==> config.mk <==
export PLATFORM = ihp-sg13g2
export DESIGN_NAME = ring_arbiter
export DESIGN_NICKNAME = d
export VERILOG_FILES = /design/src/rtl/ring_arbiter.sv
export SDC_FILE = /design/constraint.sdc
export NUM_CORES = 1
export LEC_CHECK = 0
export BUFFER_PORTS_ARGS = -buffer_cell sg13g2_buf_2
export CAP_MARGIN = 20
export CORE_AREA = 22 22 85 88
export CTS_CLUSTER_DIAMETER = 50
export DETAILED_ROUTE_END_ITERATION = 7
export DIE_AREA = 0 0 107 110
export PLACE_DENSITY = 0.79
export SYNTH_ARGS = -nofsm -noshare
export SYNTH_HDL_FRONTEND = slang
export SYNTH_SLANG_ARGS = --single-unit
==> constraint.sdc <==
create_clock -name clk -period 1.9 [get_ports clk]
set_input_delay 0.095 -clock clk [delete_from_list [all_inputs] [get_ports clk]]
set_output_delay 0.095 -clock clk [all_outputs]
set_load 0.02 [all_outputs]
==> src/rtl/ring_arbiter.sv <==
// ring_arbiter: 4-way rotating-priority arbiter with a bounded hold quantum.
//   clk      : clock, all state changes on the rising edge
//   clr      : asynchronous active-low reset
//   req[3:0] : level-sensitive request per requester
//   mask[3:0]: 1 = requester eligible
//   gnt[3:0] : one-hot grant (registered)
//   gnt_id   : encoded index of the holder, 0 when idle (registered)
//   ptr[3:0] : one-hot ring priority pointer (registered)
//   preempt  : one-cycle pulse when a grant ends by quantum expiry (registered)
module ring_arbiter #(
    parameter int unsigned QUANTUM = 8
) (
    input  logic       clk,
    input  logic       clr,
    input  logic [3:0] req,
    input  logic [3:0] mask,
    output logic [3:0] gnt,
    output logic [1:0] gnt_id,
    output logic [3:0] ptr,
    output logic       preempt
);

    localparam int unsigned CNT_W = 8;

    localparam logic [1:0] IDLE  = 2'd0;
    localparam logic [1:0] GRANT = 2'd1;
    localparam logic [1:0] GAP   = 2'd2;

    logic [1:0]       state_q,   state_d;
    logic [3:0]       gnt_q,     gnt_d;
    logic [1:0]       gnt_id_q,  gnt_id_d;
    logic [3:0]       ptr_q,     ptr_d;
    logic             preempt_q, preempt_d;
    logic [CNT_W-1:0] cnt_q,     cnt_d;

    logic [3:0] elig;
    logic [1:0] ptr_idx;
    logic [1:0] cand;
    logic [1:0] win_idx;
    logic       win_found;

    assign elig = req & mask;

    // Winner search: start at the pointer bit and walk downward with wrap.
    // 2-bit subtraction provides the modulo-4 wrap for free.
    always_comb begin
        ptr_idx   = 2'd0;
        cand      = 2'd0;
        win_idx   = 2'd0;
        win_found = 1'b0;
        for (int i = 0; i < 4; i++) begin
            if (ptr_q[i]) begin
                ptr_idx = 2'(i);
            end
        end
        for (int k = 0; k < 4; k++) begin
            cand = ptr_idx - 2'(k);
            if (!win_found && elig[cand]) begin
                win_found = 1'b1;
                win_idx   = cand;
            end
        end
    end

    // Next-state and registered-output logic.
    always_comb begin
        state_d   = state_q;
        gnt_d     = gnt_q;
        gnt_id_d  = gnt_id_q;
        ptr_d     = ptr_q;
        preempt_d = 1'b0;
        cnt_d     = cnt_q;
        case (state_q)
            IDLE: begin
                if (win_found) begin
                    state_d  = GRANT;
                    gnt_d    = 4'(4'b0001 << win_idx);
                    gnt_id_d = win_idx;
                    // Winner drops to lowest priority: pointer sits one below it.
                    ptr_d    = 4'(4'b0001 << (win_idx - 2'd1));
                    cnt_d    = CNT_W'(1);
                end
            end
            GRANT: begin
                if (!elig[gnt_id_q]) begin
                    state_d  = GAP;
                    gnt_d    = 4'b0000;
                    gnt_id_d = 2'd0;
                end else if (cnt_q == CNT_W'(QUANTUM)) begin
                    state_d   = GAP;
                    gnt_d     = 4'b0000;
                    gnt_id_d  = 2'd0;
                    preempt_d = 1'b1;
                end else begin
                    cnt_d = cnt_q + CNT_W'(1);
                end
            end
            GAP: begin
                state_d = IDLE;
            end
            default: begin
                state_d  = IDLE;
                gnt_d    = 4'b0000;
                gnt_id_d = 2'd0;
            end
        endcase
    end

    // State registers.
    always_ff @(posedge clk or negedge clr) begin
        if (!clr) begin
            state_q   <= IDLE;
            gnt_q     <= 4'b0000;
            gnt_id_q  <= 2'd0;
            ptr_q     <= 4'b1000;
            preempt_q <= 1'b0;
            cnt_q     <= '0;
        end else begin
            state_q   <= state_d;
            gnt_q     <= gnt_d;
            gnt_id_q  <= gnt_id_d;
            ptr_q     <= ptr_d;
            preempt_q <= preempt_d;
            cnt_q     <= cnt_d;
        end
    end

    assign gnt     = gnt_q;
    assign gnt_id  = gnt_id_q;
    assign ptr     = ptr_q;
    assign preempt = preempt_q;

endmodule

==> results.tsv, run 1 <==
stage	metric	value	unit
run_status	status	finished, final reports clean	
synthesis	postSynth.topFlopCell	sg13g2_dfrbpq_1	
synthesis	netlist.area_leader.share	0.479	
clocking	post_cts_resized	0	
clocking	cts.path.max_buffers	2	
sta	worst_clock_skew	0.00900	ns
clocking	cts_inserted_buffers	5	
synthesis	yosysSeqAreaShare	0.479	
global_route	grt_antenna_before_repair	0	
sta	slew_headroom	0.855	
floorplanning	well_tap_count	0	
finish	nNetsFinal	174	
clocking	path_clk_slew	0.07	ns
clocking	cts-htree-levels	2	
routing	avgRoutedWirePerCell	24.9	um
clocking	clk-insertion-delay-late	0.20	ns
power	power.density	616	mW/mm^2
critical_path	worstSetupStartpointType	flip-flop	
clocking	post_cts_hold_buffer_count	0	
global_route	grt_pass1_vias	1053	
finish	areaGrowthSynthToFinish	11.9	%
critical_path	crit_fanout	6	
finish	fill_cells	224	
synthesis	yosys.cell_count.top_type	sg13g2_dfrbpq_1	
placement	post_detailed_placement_half_perimeter_wirelength	3310	um
sta	timing_hold_violations_final	0	
global_route	grtUsageTotal	0.0504	
synthesis	yosys_warning_count	1	
sta	max_fanout_violation_count	0	
critical_path	crit_path_top_delay_cell	sg13g2_dfrbpq_1	
worst_hold_path	hold_class	input pin to asynchronous set/reset pin	
power	cellLeakagePower	113	nW
clocking	cts.root.buffer_cell	sg13g2_buf_2	
sta	finalCriticalPeriod	1.49	ns
synthesis	avgSynthCellArea	15.9	um^2
sta	timing.final.max_slew_violations	0	
sta	clock.fmax	670	MHz
critical_path	worstSetupEndpointType	flip-flop	
synthesis	postSynthNetCount	145	
critical_path	cp_cell_sequence	o21ai_1 > mux2_2 > a221oi_1 > a221oi_1 > nor3_1 > a21o_1	
placement	dp.cells	157	
synthesis	yosys_register_bits	21	
critical_path	cp_slowest_stage_delay	0.24	ns
finish	multiInputGateArea	0.00106	mm^2
sta	setup_repair_after_global_routing_missed_its_margin	no	
sta	setup_tns_after_final_layout	0	ns
critical_path	crit_type	flip-flop to flip-flop	
sta	slew_at_the_pin_closest_to_its_max_slew_limit	0.364	ns
floorplanning	core_region_area	0.00404	mm^2
finish	drive_gt1_frac	0.188	
run	max_cap_violations	0	
finish	seq_area	0.00103	mm^2
synthesis	synth_cell_type_count	28	
finish	insertedDiodeCount	0	
floorplanning	core.rowCount	17	
placement	gp_congestion	0.509	
routing	drtIter0Drc	75	
routing	ant_nets	0	
global_route	first_pass_grt_wire_length	6290	um
routing	drc	0	
clocking	clock_sinks	21	
routing	vias_per_cell	6.77	
sta	setup_viol_count_final	0	
global_route	grt_start_max_net_pins	9	
floorplanning	floorplan.initialDensity	0.532	
synthesis	postSynthCellCount	135	
synthesis	netlist_area	0.00215	mm^2
synthesis	synth_area_leaders	sg13g2_dfrbpq_1 48%, sg13g2_o21ai_1 8.4%, sg13g2_nand2_1 4.4%	
routing	detail_route.first_pass.iterations	4	
routing	total_via_count_after_detailed_routing	1117	
synthesis	synthTopCellsByCount	21 x sg13g2_dfrbpq_1, 20 x sg13g2_o21ai_1, 13 x sg13g2_nand2_1	
critical_path	path_common_cell	sg13g2_a221oi_1	
synthesis	synth_area_leader_cell	sg13g2_dfrbpq_1	
floorplanning	dieArea	0.0118	mm^2
sta	final_min_period_over_clock_period	0.785	
power	max-vdd-ir-drop	4.27	mV
floorplanning	chipWidth	107	um
critical_path	worst_ep_required_time	1.98	ns
placement	placed_area	0.00234	mm^2
clocking	tritoncts_clock_tree	done	
floorplanning	die_h	110	um
clocking	postCtsSetupRepairBufs	0	
critical_path	timing.critical_path.arrival	1.57	ns
finish	final-instance-count-excl-fill	165	
routing	routed_wl	4110	um
finish	finished_layout_cell_area	0.00241	mm^2
floorplanning	design.portCount	21	
placement	buffer_ports.inserted	20	
global_route	globalRoute.totalOverflow	0	
[worst max-delay path: cells and delay by family (launching register included)]
| kind | cells | cell delay [ns] |
|---|---|---|
| flops | 1 | 0.24 |
| mux | 1 | 0.24 |
| simple gates | 1 | 0.19 |
| compound gates | 4 | 0.71 |
[sequential cells by signal (all words and copies together) (netlist names)]
| signal | count |
|---|---|
| gnt | 4 |
| cnt_q | 8 |
| state_q | 2 |
| preempt | 1 |
| ptr | 4 |
| gnt_id | 2 |
[routing by layer]
metal | wire length [um] | vias to the layer above | part of all wire | track usage
Metal1 | - | 562 | - | -
Metal2 | 2090 | 502 | 0.51 | 0.132
Metal3 | 1700 | 53 | 0.41 | 0.0701
Metal4 | 318 | 0 | 0.077 | 0.00776
Metal5 | 0 | - | 0 | 0
[final timing paths]
| check | from | to | slack (ns) | cells past startpoint |
|---|---|---|---|---|
| min in group clk | gnt[1]$_DFFE_PN0P_ | gnt[1]$_DFFE_PN0P_ | 0.30 | 2 |
| min reg2reg | gnt[1]$_DFFE_PN0P_ | gnt[1]$_DFFE_PN0P_ | 0.30 | 2 |
| min | clr | cnt_q[3]$_DFFE_PN0P_ | 0.08 | 1 |
| max in group asynchronous | clr | ptr[3]$_DFFE_PN1P_ | 1.38 | 3 |
| max reg2reg | ptr[1]$_DFFE_PN0P_ | gnt[2]$_DFFE_PN0P_ | 0.41 | 6 |
| max | ptr[1]$_DFFE_PN0P_ | gnt[2]$_DFFE_PN0P_ | 0.41 | 6 |
[cells in the final DEF, fill, tap and decap left out]
cell type,count
sg13g2_nand4_1,2
sg13g2_nor2_1,8
sg13g2_nand2_1,13
sg13g2_inv_1,10
sg13g2_nand3_1,7
sg13g2_and3_1,3
sg13g2_mux2_2,2
sg13g2_mux2_1,2
sg13g2_o21ai_1,20
sg13g2_a21oi_1,7
sg13g2_buf_2,25
sg13g2_a221oi_1,2
sg13g2_nand2b_1,3
sg13g2_or2_2,1
sg13g2_a22oi_1,4
sg13g2_and2_1,7
sg13g2_a21o_1,5
sg13g2_nor4_1,3
sg13g2_nand3b_1,2
sg13g2_mux4_1,1
sg13g2_nor2_2,1
sg13g2_buf_1,5
sg13g2_dfrbpq_1,21
sg13g2_and4_1,1
sg13g2_or3_2,1
sg13g2_nor3_2,1
sg13g2_nor2b_1,3
sg13g2_nor3_1,5
[power breakdown]
part | total (mW) | internal, mW | switching (mW)
sequential | 0.817 | 0.752 | 0.0651
combinational | 0.512 | 0.210 | 0.303
clock | 0.153 | 0.0573 | 0.0958
[through the flow]
step | util | hold WS (ns) | setup WS (ns) | power, mW
after global placement | 0.580 | 0.275 | 0.471 | 1.32
after CTS | 0.595 | 0.0838 | 0.402 | 1.49
after detailed placement | 0.580 | 0.281 | 0.431 | 1.34
after global routing | 0.595 | 0.0674 | 0.289 | 1.56
after floorplan | - | 0.192 | 0.611 | 1.17
final | 0.595 | 0.0827 | 0.408 | 1.48
[cells by family (layout without fill, tap and decap cells)]
logic type,count (synthesis),in the layout,share of synthesized area
compound gates,38,38,0.177
mux,5,5,0.0532
simple gates,61,61,0.262
flops,21,21,0.479
buf+inv,10,40,0.0287
[cell type report]
type	instances	share of cell area
clock inverters	3	0.00679
clock buffers	5	0.0189
flip-flops and latches	21	0.428
repair buffers	25	0.0905
inverters	7	0.0158
multi-input cells	104	0.440
Note: power is estimated with default switching activity, not from simulation.
==> run 2: changes to the inputs <==
==> constraint.sdc (replaced) <==
create_clock -name clk -period 1.4 [get_ports clk]
set_input_delay 0.07 -clock clk [delete_from_list [all_inputs] [get_ports clk]]
set_output_delay 0.07 -clock clk [all_outputs]
set_load 0.02 [all_outputs]
==> run 2 against run 1 <==
  * Critical path depth rose by 1
  * Final area is 2.3% higher
  * Register-to-register slack worse by 0.33 ns
  * Maximum frequency is 12% higher
  * Power up 40%
  * Critical path type unchanged
  * Non-clock buffer count up 4
  * Sequential cell count did not move
  * Sequential power up 37%
  * Core utilization rose by 1.3 points
  * Via count increased by 3.5%
  * First-iteration DRC count up 39%
==> results.tsv, run 2 (synthesized netlist as in run 1, its figures left out) <==
stage	metric	value	unit	change
sta	clock.fmax	754	MHz	+12%
global_route	grt_start_max_net_pins	9		unchanged
floorplanning	floorplan.initialDensity	0.532		unchanged
floorplanning	core_region_area	0.00404	mm^2	unchanged
clocking	cts.root.buffer_cell	sg13g2_buf_2		
clocking	cts_inserted_buffers	5		unchanged
global_route	grt_pass1_vias	1132		+7.5%
placement	gp_congestion	0.506		-0.63%
finish	registers.top_by_ff_count	cnt_q		
placement	post_detailed_placement_half_perimeter_wirelength	3220	um	-2.7%
critical_path	ff2ff_path_depth	7		+1
global_route	groute.layer.metal2.usage	0.133		+0.00163
critical_path	timing.critical_path.arrival	1.42	ns	-0.15 ns
power	sw_frac_of_total	0.315		+0.00201
finish	layout.cells.most_common_list	26 x sg13g2_buf_2, 20 x sg13g2_o21ai_1, 18 x sg13g2_dfrbpq_1		
critical_path	crit_type	flip-flop to flip-flop		
power	p_comb_frac	0.359		+0.013
sta	worst_clock_skew	0.00596	ns	-0.00304 ns
sta	finalCriticalPeriod	1.33	ns	-0.166 ns
sta	final_min_period_over_clock_period	0.947		+0.162
clocking	tritoncts_clock_tree	done		
power	seqPwrFrac	0.539		-0.012
routing	total_via_count_after_detailed_routing	1156		+3.5%
worst_hold_path	hold_class	input pin to asynchronous set/reset pin		
global_route	grt_util_metal4	0.00204		-0.00572
global_route	grtUsagemetal3	0.0752		+0.00510
routing	routed_wl	4150	um	+1.1%
sta	timing_hold_violations_final	0		unchanged
power	p_clk_frac	0.102		about the same
run	max_cap_violations	0		unchanged
power	cellLeakagePower	112	nW	-1.2%
floorplanning	well_tap_count	0		unchanged
clocking	path_clk_slew	0.06	ns	about the same
critical_path	worstSetupEndpointType	flip-flop		
clocking	clk-insertion-delay-late	0.21	ns	about the same
global_route	grtUsageTotal	0.0509		+0.000539
global_route	first_pass_grt_wire_length	6540	um	+3.9%
sta	setup_repair_after_global_routing_missed_its_margin	no		
finish	insertedDiodeCount	0		unchanged
routing	drtIter0Drc	104		+39%
clocking	clock_sinks	21		unchanged
finish	areaGrowthSynthToFinish	14.4	%	
placement	buffer_ports.inserted	20		unchanged
critical_path	worstSetupStartpointType	flip-flop		
routing	drc	0		unchanged
clocking	post_cts_hold_buffer_count	0		unchanged
sta	max_fanout_violation_count	0		unchanged
clocking	cts.path.max_buffers	2		unchanged
floorplanning	core.rowCount	17		unchanged
routing	detail_route.first_pass.iterations	4		unchanged
power	internal_power	1.42	mW	+39%
sta	slew_at_the_pin_closest_to_its_max_slew_limit	0.329	ns	-0.0347 ns
critical_path	worst-r2r-setup-slack	0.07	ns	-0.33 ns
finish	largest_register_ffs	8		unchanged
run_status	status	finished, final reports clean		
critical_path	crit-reg2reg-capture	gnt[2]$_DFFE_PN0P_		
floorplanning	die_h	110	um	unchanged
sta	timing.final.max_slew_violations	0		unchanged
power	power.density	841	mW/mm^2	+37%
placement	dp.cells	160		+1.9%
finish	drive_gt1_frac	0.225		+0.0370
finish	nNetsFinal	178		+2.3%
power	fin_total_pwr	2.07	mW	+40%
global_route	gr-max-usage-layer	Metal2		
floorplanning	design.portCount	21		unchanged
floorplanning	dieArea	0.0118	mm^2	unchanged
global_route	grt_antenna_before_repair	0		unchanged
critical_path	worst_ep_required_time	1.49	ns	-0.49 ns
floorplanning	chipWidth	107	um	unchanged
power	max-vdd-ir-drop	5.29	mV	+24%
sta	setup_viol_count_final	0		unchanged
routing	avgRoutedWirePerCell	24.6	um	-1.3%
critical_path	crit_fanout	7		+1
power	net-switching-power	651	uW	+41%
sta	worst_hold_slack	0.0560	ns	-0.0267 ns
sta	slew_headroom	0.869		+0.0139
routing	vias_per_cell	6.84		+1.0%
routing	ant_nets	0		unchanged
clocking	cts-htree-levels	2		unchanged
critical_path	crit-reg2reg-launch	ptr[2]$_DFFE_PN0P_		
global_route	globalRoute.totalOverflow	0		unchanged
finish	final-instance-count-excl-fill	169		+2.4%
finish	layout.cells.most_common	sg13g2_buf_2		
==> run 2: cell types whose count changed in the layout (fill, tap and decap cells not counted), sizes merged <==
| cell | change |
|---|---|
| buf | +4 |
==> run 2: critical path, cell delays in order (launching register included) <==
cell	delay [ns]
sg13g2_dfrbpq_2	0.23
sg13g2_o21ai_1	0.15
sg13g2_mux2_2	0.22
sg13g2_a221oi_1	0.16
sg13g2_a221oi_1	0.13
sg13g2_buf_2	0.13
sg13g2_nor3_2	0.11
sg13g2_a21o_1	0.09
==> run 2: worst max path at each step <==
stage                             from            endpoint  depth (start not counted)  slack [ns]
floorplan           ptr[2]$_DFFE_PN0P_  gnt[0]$_DFFE_PN0P_                          6        0.11
global placement    ptr[3]$_DFFE_PN1P_  ptr[2]$_DFFE_PN0P_                          6        0.09
detailed placement  ptr[3]$_DFFE_PN1P_  gnt[0]$_DFFE_PN0P_                          6      -0.003
CTS                 ptr[3]$_DFFE_PN1P_  gnt[0]$_DFFE_PN0P_                          6       0.007
global route        ptr[2]$_DFFE_PN0P_  gnt[0]$_DFFE_PN0P_                          7        0.03
finish              ptr[2]$_DFFE_PN0P_  gnt[2]$_DFFE_PN0P_                          7        0.07
==> run 2: layout make-up <==
class	instances	area [um^2]
fill	203	1580
multi-input combinational	104	1080
sequential	21	1030
timing repair buffer	29	249
clock buffer	5	45.4
inverter	7	38.1
clock inverter	3	16.3
==> run 2: per-layer routing <==
metal | part of all wire | routed length, um | up-vias
Metal1 | - | - | 569
Metal5 | 0 | 0 | -
Metal3 | 0.44 | 1810 | 46
Metal4 | 0.050 | 206 | 0
Metal2 | 0.52 | 2140 | 541
==> run 2: metrics by stage <==
step | utilization | setup TNS [ns] | area (um^2) | worst slack (ns)
final | 0.609 | 0 | 2460 | 0.0739
after global routing | 0.609 | 0 | 2460 | 0.0302
after CTS | 0.602 | 0 | 2430 | 0.00682
after detailed placement | 0.586 | -0.00300 | 2370 | -0.00300
after global placement | 0.586 | 0 | 2370 | 0.0909
after floorplan | - | 0 | 2150 | 0.111
==> run 2: timing repair <==
action	in CTS	in global routing
gates resized for setup	1	5
setup buffers	0	1
pin swaps	1	3
setup endpoints to repair	7	8
==> run 2: power groups by stage <==
| stage | sequential [mW] | clock [mW] | combinational, mW |
|---|---|---|---|
| after floorplan | 1.15 | 0 | 0.433 |
| after global placement | 1.12 | 0 | 0.685 |
| after detailed placement | 1.12 | 0 | 0.699 |
| after CTS | 1.11 | 0.216 | 0.710 |
| after global routing | 1.13 | 0.235 | 0.809 |
| final | 1.12 | 0.211 | 0.742 |
==> run 3: changes to the inputs <==
--- a/config.mk
+++ b/config.mk
@@ -7,11 +7,12 @@
 export LEC_CHECK = 0
 export BUFFER_PORTS_ARGS = -buffer_cell sg13g2_buf_2
 export CAP_MARGIN = 20
-export CORE_AREA = 22 22 85 88
+export CORE_AREA = 22 22 89 92
 export CTS_CLUSTER_DIAMETER = 50
 export DETAILED_ROUTE_END_ITERATION = 7
-export DIE_AREA = 0 0 107 110
-export PLACE_DENSITY = 0.79
+export DIE_AREA = 0 0 111 114
+export PLACE_DENSITY = 0.71
+export SLEW_MARGIN = 0
 export SYNTH_ARGS = -nofsm -noshare
 export SYNTH_HDL_FRONTEND = slang
 export SYNTH_SLANG_ARGS = --single-unit
==> run 3 against run 2 <==
  * Worst setup slack improved by 0.0067 ns
  * Global-route usage rose by 0.12 points
  * Via count fell by 1.9%
  * Worst hold slack improved by 0.025 ns
  * Critical path depth did not move
  * Largest cell class unchanged
  * Core utilization fell by 6.6 points
  * Sequential share of layout area fell by 0.093 points
  * Register-to-register slack barely moved
==> results.tsv, run 3 (synthesized netlist as in run 1, its figures left out) <==
stage	metric	value	unit	change
run_status	status	finished, final reports clean		
clocking	cts_inserted_buffers	5		unchanged
finish	nNetsFinal	178		unchanged
finish	layout.cells.most_common_list	26 x sg13g2_buf_2, 20 x sg13g2_o21ai_1, 18 x sg13g2_dfrbpq_1		
global_route	grt_start_max_net_pins	9		unchanged
floorplanning	floorplan.initialDensity	0.474		-0.0585
sta	timing_hold_violations_final	0		unchanged
floorplanning	core_region_area	0.00454	mm^2	+12%
critical_path	crit-reg2reg-capture	gnt[0]$_DFFE_PN0P_		
finish	registers.top_by_ff_count	cnt_q		
routing	dr_wl_metal4	216	um	+4.9%
clocking	tritoncts_clock_tree	done		
floorplanning	core.rowCount	18		+1
routing	drtIter0Drc	61		-41%
sta	clock.fmax	758	MHz	+0.51%
routing	vias_per_cell	6.71		-1.9%
critical_path	crit_fanout	6		-1
clocking	cts.root.buffer_cell	sg13g2_buf_2		
critical_path	crit_path_top_delay_cell	sg13g2_dfrbpq_2		
finish	drive_gt1_frac	0.231		+0.00592
global_route	globalRoute.totalOverflow	0		unchanged
critical_path	timing.critical_path.arrival	1.40	ns	-0.02 ns
routing	total_via_count_after_detailed_routing	1134		-1.9%
clocking	path_clk_slew	0.06	ns	about the same
power	fin_total_pwr	2.08	mW	+0.41%
sta	worst_clock_skew	0.00519	ns	-0.000771 ns
critical_path	worst_ep_required_time	1.48	ns	about the same
routing	avgRoutedWirePerCell	25.9	um	+5.3%
finish	fill_cells	267		+32%
critical_path	crit-reg2reg-launch	ptr[1]$_DFFE_PN0P_		
global_route	grt_antenna_before_repair	0		unchanged
clocking	cts-htree-levels	2		unchanged
sta	slew_at_the_pin_closest_to_its_max_slew_limit	0.298	ns	-0.0309 ns
sta	finalCriticalPeriod	1.32	ns	-0.00671 ns
clocking	post_cts_hold_buffer_count	0		unchanged
critical_path	ff2ff_path_depth	7		unchanged
critical_path	crit_type	flip-flop to flip-flop		
critical_path	cp_cell_sequence	o21ai_1 > mux2_2 > a221oi_1 > a221oi_1 > buf_2 > nor3_2 > a21o_1		
sta	timing.final.max_slew_violations	0		unchanged
placement	buffer_ports.inserted	20		unchanged
global_route	grtUsageTotal	0.0521		+0.00120
clocking	clk-insertion-delay-late	0.20	ns	about the same
critical_path	worstSetupEndpointType	flip-flop		
sta	setup_viol_count_final	0		unchanged
routing	drc	0		unchanged
critical_path	critPathTopFamily	compound AO/OA/AOI/OAI gates		
power	cellLeakagePower	140	nW	+25%
floorplanning	well_tap_count	0		unchanged
sta	final_min_period_over_clock_period	0.942		-0.00479
run	max_cap_violations	0		unchanged
sta	setup_tns_after_final_layout	0	ns	unchanged
floorplanning	design.portCount	21		unchanged
critical_path	worst-r2r-setup-slack	0.08	ns	about the same
finish	insertedDiodeCount	0		unchanged
routing	ant_nets	0		unchanged
sta	setup_repair_after_global_routing_missed_its_margin	no		
finish	layout.cells.most_common	sg13g2_buf_2		
global_route	grt_pass1_vias	1151		+1.7%
placement	gp_congestion	0.594		+17%
finish	areaGrowthSynthToFinish	14.7	%	
floorplanning	chipWidth	111	um	+3.7%
finish	largest_register_ffs	8		unchanged
sta	slew_headroom	0.881		+0.0123
routing	wl_metal2	2320	um	+8.3%
global_route	first_pass_grt_wire_length	7090	um	+8.5%
placement	post_detailed_placement_half_perimeter_wirelength	3460	um	+7.6%
floorplanning	dieArea	0.0127	mm^2	+7.5%
critical_path	cp_slowest_stage_delay	0.22	ns	about the same
critical_path	crit_buf_inv	1		unchanged
power	power.density	843	mW/mm^2	+0.19%
routing	detail_route.first_pass.iterations	4		unchanged
clocking	cts.path.max_buffers	2		unchanged
sta	max_fanout_violation_count	0		unchanged
floorplanning	die_h	114	um	+3.6%
critical_path	path_common_cell	sg13g2_a221oi_1		
critical_path	worstSetupStartpointType	flip-flop		
clocking	clock_sinks	21		unchanged
routing	routed_wl	4370	um	+5.3%
power	max-vdd-ir-drop	5.11	mV	-3.3%
routing	wl_metal3	1840	um	+1.7%
worst_hold_path	hold_class	input pin to asynchronous set/reset pin		
run 3: worst max-delay path by stage:
stage,start,end,slack (ns),cells after the start
after floorplan,ptr[2]$_DFFE_PN0P_,gnt[0]$_DFFE_PN0P_,0.11,6
after global placement,ptr[3]$_DFFE_PN1P_,gnt[0]$_DFFE_PN0P_,0.10,6
after detailed placement,ptr[3]$_DFFE_PN1P_,gnt[0]$_DFFE_PN0P_,0.02,6
after CTS,ptr[3]$_DFFE_PN1P_,gnt[0]$_DFFE_PN0P_,0.002,6
after global routing,cnt_q[5]$_DFFE_PN0P_,cnt_q[5]$_DFFE_PN0P_,0.001,7
final,ptr[1]$_DFFE_PN0P_,gnt[0]$_DFFE_PN0P_,0.08,7
run 3: cell type report:
cell class / count / area, um^2 / share of cell area
Inverter: 7 / 38.1 / 0.0155
Sequential cell: 21 / 1030 / 0.419
Clock buffer: 5 / 45.4 / 0.0184
Clock inverter: 3 / 16.3 / 0.00662
Multi-Input combinational cell: 104 / 1080 / 0.439
Timing Repair Buffer: 29 / 249 / 0.101
run 3: power by group:
group / internal (mW) / switching [mW]
clock network: 0.0777 / 0.127
logic: 0.318 / 0.436
registers: 1.03 / 0.0915
total: 1.42 / 0.655
run 3: metrics by stage:
| step | setup WS, ns | cell area, um^2 | cells | util | hold WS (ns) |
|---|---|---|---|---|---|
| after floorplan | 0.111 | 2150 | 135 | - | 0.167 |
| after global placement | 0.100 | 2370 | 160 | 0.521 | 0.276 |
| after detailed placement | 0.0216 | 2370 | 160 | 0.521 | 0.284 |
| after global routing | 0.00104 | 2470 | 169 | 0.543 | 0.0605 |
| final | 0.0806 | 2470 | 169 | 0.543 | 0.0805 |
| after CTS | 0.00250 | 2430 | 168 | 0.535 | 0.0751 |
run 3: timing repair:
item                                    CTS  global route
setup buffers                             0             1
endpoints found under the setup margin    0             9
resized for setup                         0             7
run 3: metal layers:
metal   vias to the layer above  global-route usage  share of wire
Metal4                        0             0.00318          0.049
Metal1                      570                   -              -
Metal3                       43              0.0766           0.42
Metal2                      521               0.138           0.53
Metal5                        -                   0              0
